File: src/rtl/anc_pkg.sv
// rtl/anc_pkg.sv - shared types, widths and saturation helper for the complex divider
package anc_pkg;

  localparam int CDIV_N      = 11;
  localparam int CDIV_F      = 10;
  localparam int CDIV_PROD_W = 2 * CDIV_N + 1;
  localparam int CDIV_DIVD_W = CDIV_PROD_W + CDIV_F;

  typedef enum logic [1:0] {
    IDLE,
    PREP,
    DIVIDE,
    FINISH
  } cdiv_state_t;

  // Clamp an unsigned magnitude with a sign into an n-bit two's complement range.
  function automatic logic signed [63:0] sat_signed(input logic [63:0] mag, input logic sign,
                                                    input int n);
    logic [63:0] lim;
    lim = 64'd1 << (n - 1);
    if (sign) sat_signed = (mag >= lim) ? -$signed(lim) : -$signed(mag);
    else      sat_signed = (mag >= lim) ? $signed(lim - 64'd1) : $signed(mag);
  endfunction

endpackage

File: src/rtl/restoring_div_step.sv
// rtl/restoring_div_step.sv - one combinational restoring-division step
module restoring_div_step
  import anc_pkg::*;
#(
  parameter int W = CDIV_PROD_W
) (
  input  logic [W-1:0] rem,
  input  logic [W-1:0] den,
  input  logic         dbit,
  output logic [W-1:0] next_rem,
  output logic         qbit
);

  logic [W:0]   shifted;
  logic [W-1:0] trial;

  // rem < den on entry, so a successful subtraction always fits in W bits.
  assign shifted  = {rem, dbit};
  assign qbit     = (shifted >= {1'b0, den});
  assign trial    = shifted[W-1:0] - den;
  assign next_rem = qbit ? trial : shifted[W-1:0];

endmodule

File: src/rtl/complex_divider.sv
// rtl/complex_divider.sv - sequential fixed-point complex divider R = A*conj(B)/|B|^2
// Optional macro CDIV_ROUND_NEAREST_EN: round half away from zero, one extra divide step.
module complex_divider
  import anc_pkg::*;
#(
  parameter int DATA_BUS_SIZE = CDIV_N,
  parameter int FRAC_BITS     = CDIV_F
) (
  input  logic                            clock,
  input  logic                            reset_n,
  input  logic                            sigStart,
  input  logic signed [DATA_BUS_SIZE-1:0] re_A,
  input  logic signed [DATA_BUS_SIZE-1:0] im_A,
  input  logic signed [DATA_BUS_SIZE-1:0] re_B,
  input  logic signed [DATA_BUS_SIZE-1:0] im_B,
  output logic                            sigBusy,
  output logic                            sigDone,
  output logic                            sigDivZero,
  output logic signed [DATA_BUS_SIZE-1:0] re_R,
  output logic signed [DATA_BUS_SIZE-1:0] im_R
);

  localparam int N  = DATA_BUS_SIZE;
  localparam int PW = 2 * N + 1;
  localparam int DW = PW + FRAC_BITS;
`ifdef CDIV_ROUND_NEAREST_EN
  localparam int RB = 1;
`else
  localparam int RB = 0;
`endif
  localparam int ST   = N - 1 + RB;
  localparam int XW   = DW + RB;
  localparam int FW   = ST + 1;
  localparam int CMPW = DW + N;
  localparam int CW   = $clog2(ST + 1);

  cdiv_state_t         state;
  logic signed [N-1:0] ra, ia, rb, ib;
  logic [PW-1:0]       den;
  logic                sign_re, sign_im, ovf_re, ovf_im, divz;
  logic [PW-1:0]       rem_re, rem_im;
  logic [ST-1:0]       bits_re, bits_im, q_re, q_im;
  logic [CW-1:0]       cnt;

  logic signed [PW-1:0] num_re, num_im, den_s;
  logic [PW-1:0]        den_u, mag_re, mag_im;
  logic [XW-1:0]        dx_re, dx_im;
  logic                 ovf_re_c, ovf_im_c;

  // Numerator, denominator and overflow screening from the registered operands.
  always_comb begin
    num_re   = PW'(ra) * PW'(rb) + PW'(ia) * PW'(ib);
    num_im   = PW'(ia) * PW'(rb) - PW'(ra) * PW'(ib);
    den_s    = PW'(rb) * PW'(rb) + PW'(ib) * PW'(ib);
    den_u    = den_s;
    mag_re   = num_re[PW-1] ? -num_re : num_re;
    mag_im   = num_im[PW-1] ? -num_im : num_im;
    dx_re    = XW'({mag_re, {FRAC_BITS{1'b0}}}) << RB;
    dx_im    = XW'({mag_im, {FRAC_BITS{1'b0}}}) << RB;
    ovf_re_c = CMPW'({mag_re, {FRAC_BITS{1'b0}}}) >= (CMPW'(den_u) << (N - 1));
    ovf_im_c = CMPW'({mag_im, {FRAC_BITS{1'b0}}}) >= (CMPW'(den_u) << (N - 1));
  end

  logic [PW-1:0] nrem_re, nrem_im;
  logic          qbit_re, qbit_im;

  restoring_div_step #(.W(PW)) u_step_re (
    .rem      (rem_re),
    .den      (den),
    .dbit     (bits_re[ST-1]),
    .next_rem (nrem_re),
    .qbit     (qbit_re)
  );

  restoring_div_step #(.W(PW)) u_step_im (
    .rem      (rem_im),
    .den      (den),
    .dbit     (bits_im[ST-1]),
    .next_rem (nrem_im),
    .qbit     (qbit_im)
  );

  logic [FW-1:0]       fmag_re, fmag_im;
  logic [63:0]         m64_re, m64_im;
  logic signed [N-1:0] res_re, res_im;

  always_comb begin
`ifdef CDIV_ROUND_NEAREST_EN
    // Quotient carries one extra half-LSB bit; adding it before dropping rounds half up in magnitude.
    fmag_re = ({1'b0, q_re} + FW'(1)) >> 1;
    fmag_im = ({1'b0, q_im} + FW'(1)) >> 1;
`else
    fmag_re = {1'b0, q_re};
    fmag_im = {1'b0, q_im};
`endif
    m64_re = ovf_re ? (64'd1 << (N - 1)) : 64'(fmag_re);
    m64_im = ovf_im ? (64'd1 << (N - 1)) : 64'(fmag_im);
    res_re = N'(sat_signed(m64_re, sign_re, N));
    res_im = N'(sat_signed(m64_im, sign_im, N));
  end

  always_ff @(posedge clock or negedge reset_n) begin
    if (!reset_n) begin
      state      <= IDLE;
      ra         <= '0;
      ia         <= '0;
      rb         <= '0;
      ib         <= '0;
      den        <= '0;
      sign_re    <= 1'b0;
      sign_im    <= 1'b0;
      ovf_re     <= 1'b0;
      ovf_im     <= 1'b0;
      divz       <= 1'b0;
      rem_re     <= '0;
      rem_im     <= '0;
      bits_re    <= '0;
      bits_im    <= '0;
      q_re       <= '0;
      q_im       <= '0;
      cnt        <= '0;
      sigBusy    <= 1'b0;
      sigDone    <= 1'b0;
      sigDivZero <= 1'b0;
      re_R       <= '0;
      im_R       <= '0;
    end else begin
      sigDone <= 1'b0;
      case (state)
        IDLE: begin
          if (sigStart) begin
            ra         <= re_A;
            ia         <= im_A;
            rb         <= re_B;
            ib         <= im_B;
            sigBusy    <= 1'b1;
            sigDivZero <= 1'b0;
            state      <= PREP;
          end
        end
        PREP: begin
          den     <= den_u;
          sign_re <= num_re[PW-1];
          sign_im <= num_im[PW-1];
          ovf_re  <= ovf_re_c;
          ovf_im  <= ovf_im_c;
          divz    <= (den_u == '0);
          // Without overflow the top dividend bits are already below den, so they seed the remainder.
          rem_re  <= PW'(dx_re >> ST);
          rem_im  <= PW'(dx_im >> ST);
          bits_re <= dx_re[ST-1:0];
          bits_im <= dx_im[ST-1:0];
          q_re    <= '0;
          q_im    <= '0;
          cnt     <= CW'(ST - 1);
          state   <= DIVIDE;
        end
        DIVIDE: begin
          rem_re  <= nrem_re;
          rem_im  <= nrem_im;
          q_re    <= {q_re[ST-2:0], qbit_re};
          q_im    <= {q_im[ST-2:0], qbit_im};
          bits_re <= bits_re << 1;
          bits_im <= bits_im << 1;
          if (cnt == '0) state <= FINISH;
          else           cnt   <= cnt - 1'b1;
        end
        FINISH: begin
          re_R       <= divz ? '0 : res_re;
          im_R       <= divz ? '0 : res_im;
          sigDivZero <= divz;
          sigDone    <= 1'b1;
          sigBusy    <= 1'b0;
          state      <= IDLE;
        end
        default: state <= IDLE;
      endcase
    end
  end

endmodule

File: config.mk
export PLATFORM = asap7
export DESIGN_NAME = complex_divider
export DESIGN_NICKNAME = d
export VERILOG_FILES = /design/src/rtl/anc_pkg.sv /design/src/rtl/restoring_div_step.sv /design/src/rtl/complex_divider.sv
export SDC_FILE = /design/constraint.sdc
export NUM_CORES = 2
export LEC_CHECK = 0
export BUFFER_PORTS_ARGS = -buffer_cell BUFx2_ASAP7_75t_R
export CAP_MARGIN = 20
export CORE_UTILIZATION = 45
export CORNER = WC
export CTS_CLUSTER_DIAMETER = 5
export DETAILED_ROUTE_END_ITERATION = 16
export PLACE_DENSITY = 0.6
export SLEW_MARGIN = 25
export SYNTH_ARGS = -nofsm -noshare
export SYNTH_HDL_FRONTEND = slang
export SYNTH_SLANG_ARGS = --single-unit
File: constraint.sdc
# times in ps, capacitances in fF
create_clock -name clock -period 2190 [get_ports clock]
set_input_delay 109.5 -clock clock [delete_from_list [all_inputs] [get_ports clock]]
set_output_delay 109.5 -clock clock [all_outputs]
set_load 1 [all_outputs]
==> reports/metrics.csv <==
metric,value,unit
Worst setup EP type,register,
grt ovf,0,
DR WL M4,1.81,mm
NumNets Final,6175,
worst slew pin tran,236,ps
"top cells by area, synth","FAx1, DFFASRHQNx1, XNOR2x2",
"Top FF cell, synth",DFFASRHQNx1,
vias in the first global route,40400,
utilization after layout,46.9,%
CTS Buf Count,17,
RSZ-0062 raised after global routing,false,
Clock transition at path regs,25,ps
initial detailed-routing violation count,1154,
routed wl M3,8.28,mm
Residual DRC,0,
"Slowest-stage cell, CP",DFFASRHQNx1,
DP HPWL,13.1,mm
routed len/inst,2.74,um
port bufs,71,
Mapped Area,609,um^2
Slowest Stage Delay on Critical Path,185,ps
Yosys warning count,1,
Via Count,44800,
max cap viols,0,
die width,38.8,um
Fin Setup TNS,0,ps
Post-Route WL,16.0,mm
Yosys top cell area share,21.8,%
routed length on M2,5.68,mm
Overall Global Routing Usage,12.7,%
CTS tree,done,
Final ANT Viol Nets,0,
leading area contributor after synthesis,FAx1,
status,completed,
diodes inserted,0,
# resized after CTS,0,
syn avg cell area,0.114,um^2
I/O Pins,72,
core area,1350,um^2
Max Slew Vio Count,0,
ys async rst share,100,%
final-report hold violation count,0,
Mapped Cells,5346,
# H-tree levels,4,
#FFs+latches synth,169,
Final Wtd Congestion,0.634,
Max Buffers Root-to-Sink,2,
die height,38.8,um
crit path launch type,register,
starting density of the core,45.1,%
row cnt,136,
Pre-antenna DRT Iters,5,
Relative slew margins,26.3,%
CP arrival,2131,ps
top layer in use,M5,
Setup Viol. Count Final,0,
area grow syn2layout,3.96,%
register area share after synthesis,10.5,%
Clock Sinks,169,
WS Path Type,register to register,
worst-path maximum fanout,16,
clk_skew,19.0,ps
Synth cell types,49,
Worst Path Required,2280,ps
Via density,7.69,
CTS Root Cell,BUFx8,
first-pass GRT wire length,23.9,mm
Hold WC Path Type,input port to register,
largest net degree at the start of global routing,60,
Final Critical Period,2041,ps
die area,1510,um^2
final period utilization,93.2,%
worst-skew pair later-pin latency,133,ps
most frequent CP cell,FAx1,
share of layout cells above drive strength 1,30.8,%
achievable clock frequency,490,MHz
through the flow:
stage               cells  hold slack [ps]  cell area, um^2  worst slack (ps)
floorplan            5514             79.0              617               212
global placement     5753             82.4              620               180
detailed placement   5779             83.1              622               170
CTS                  5812             3.28              631               157
global route         5832             4.91              634              90.6
finish               5832             12.8              634               149
registers in the layout, summed over array words and instances, names as in the netlist, 2 cells and up:
name and flops:
rem_im 23, re_R 11, ib 11, state 2
cnt 4, q_re 10, ia 11, q_im 10
rem_re 23, rb 11, im_R 11, den 23
ra 11
critical path: cells and delay by family (launching register included):
| kind | cells | cell delay, ps |
|---|---|---|
| AOI/OAI and AO/OA | 6 | 252 |
| xor gates and xnor gates | 2 | 138 |
| adders and majority gates | 8 | 671 |
| buffers and inverters | 7 | 303 |
| DFF | 1 | 185 |
| and+or+nand+nor | 8 | 441 |
synth_stat cells (all sizes together), types with 19 or more instances:
cell	n
OR2	228
OAI21	62
BUF	313
OAI22	48
OA211	82
OA21	128
XNOR2	413
AO22	27
NAND2	164
AND2	251
MAJ	113
AO21	251
FA	650
AOI21	50
OR3	120
OR4	53
INV	1216
XOR2	134
AO32	19
NOR2	494
DFFASRHQN	169
AND4	46
AO221	61
AND3	111
area by class of cell:
class / count / area, um^2
clock buffers: 19 / 5.69
clock inverters: 13 / 2.90
fillers: 7358 / 717
inverters: 1216 / 53.3
multi-input cells: 3647 / 469
flip-flops and latches: 169 / 64.1
well taps: 341 / 9.94
tie cells: 169 / 7.39
repair buffers: 258 / 21.5
cells by family after synthesis:
kind of cell / count (synthesis) / share of synthesized area, %
compound gates: 820 / 15.8
other cells: 1 / 0.00718
fa+ha+maj: 763 / 24.2
xor+xnor: 547 / 14.4
flops: 169 / 10.5
buf+inv: 1529 / 12.6
simple gates: 1517 / 22.4
final timing paths:
check	startpoint	to	slack [ps]	cells past startpoint
setup reg to reg	ia[7]	ovf_re	149	31
min in group asynchronous	reset_n	rem_im[5]	27	2
max in group asynchronous	reset_n	q_re[7]	1879	5
hold reg to reg	im_R[10]	im_R[10]	81	1
hold / removal	im_B[6]	ib[6]	13	2
setup / recovery	ia[7]	ovf_re	149	31
metal layers:
| metal | vias up | global-route usage [%] |
|---|---|---|
| M5 | 0 | 1.49 |
| M7 | - | 0 |
| M3 | 3091 | 27.1 |
| M1 | 15200 | - |
| M2 | 26300 | 29.9 |
| M6 | 0 | 0 |
| M4 | 161 | 2.99 |
cells in the final DEF (no fill, tap or decap), types with 14 or more instances in the layout:
| cell | count |
|---|---|
| AOI21x1 | 50 |
| BUFx16f | 16 |
| OA21x2 | 128 |
| AO22x1 | 27 |
| AND3x1 | 110 |
| OA211x2 | 82 |
| OAI21x1 | 62 |
| OR2x2 | 228 |
| XNOR2x2 | 399 |
| OR3x1 | 119 |
| TIEHIx1 | 169 |
| NOR2x1 | 494 |
| BUFx3 | 20 |
| AOI211x1 | 15 |
| OR4x1 | 53 |
| AND2x2 | 251 |
| AO21x1 | 251 |
| BUFx2 | 203 |
| AND4x1 | 46 |
| XNOR2x1 | 14 |
| XOR2x2 | 134 |
| AND5x1 | 15 |
| OAI22x1 | 48 |
| NAND2x1 | 164 |
| DFFASRHQNx1 | 169 |
| AO32x1 | 19 |
| MAJx2 | 113 |
| FAx1 | 650 |
| AO221x1 | 61 |
| INVx1 | 1209 |
what timing repair did:
| action | 4_1_cts | 5_1_grt |
|---|---|---|
| hold endpoints to repair | 10 | 0 |
| hold buffers | 1 | 0 |
| setup buffers | 0 | 0 |
Power is left out: the tool's default activity adds up to more than one toggle a clock period on the data nets, which glitch-free logic cannot reach.
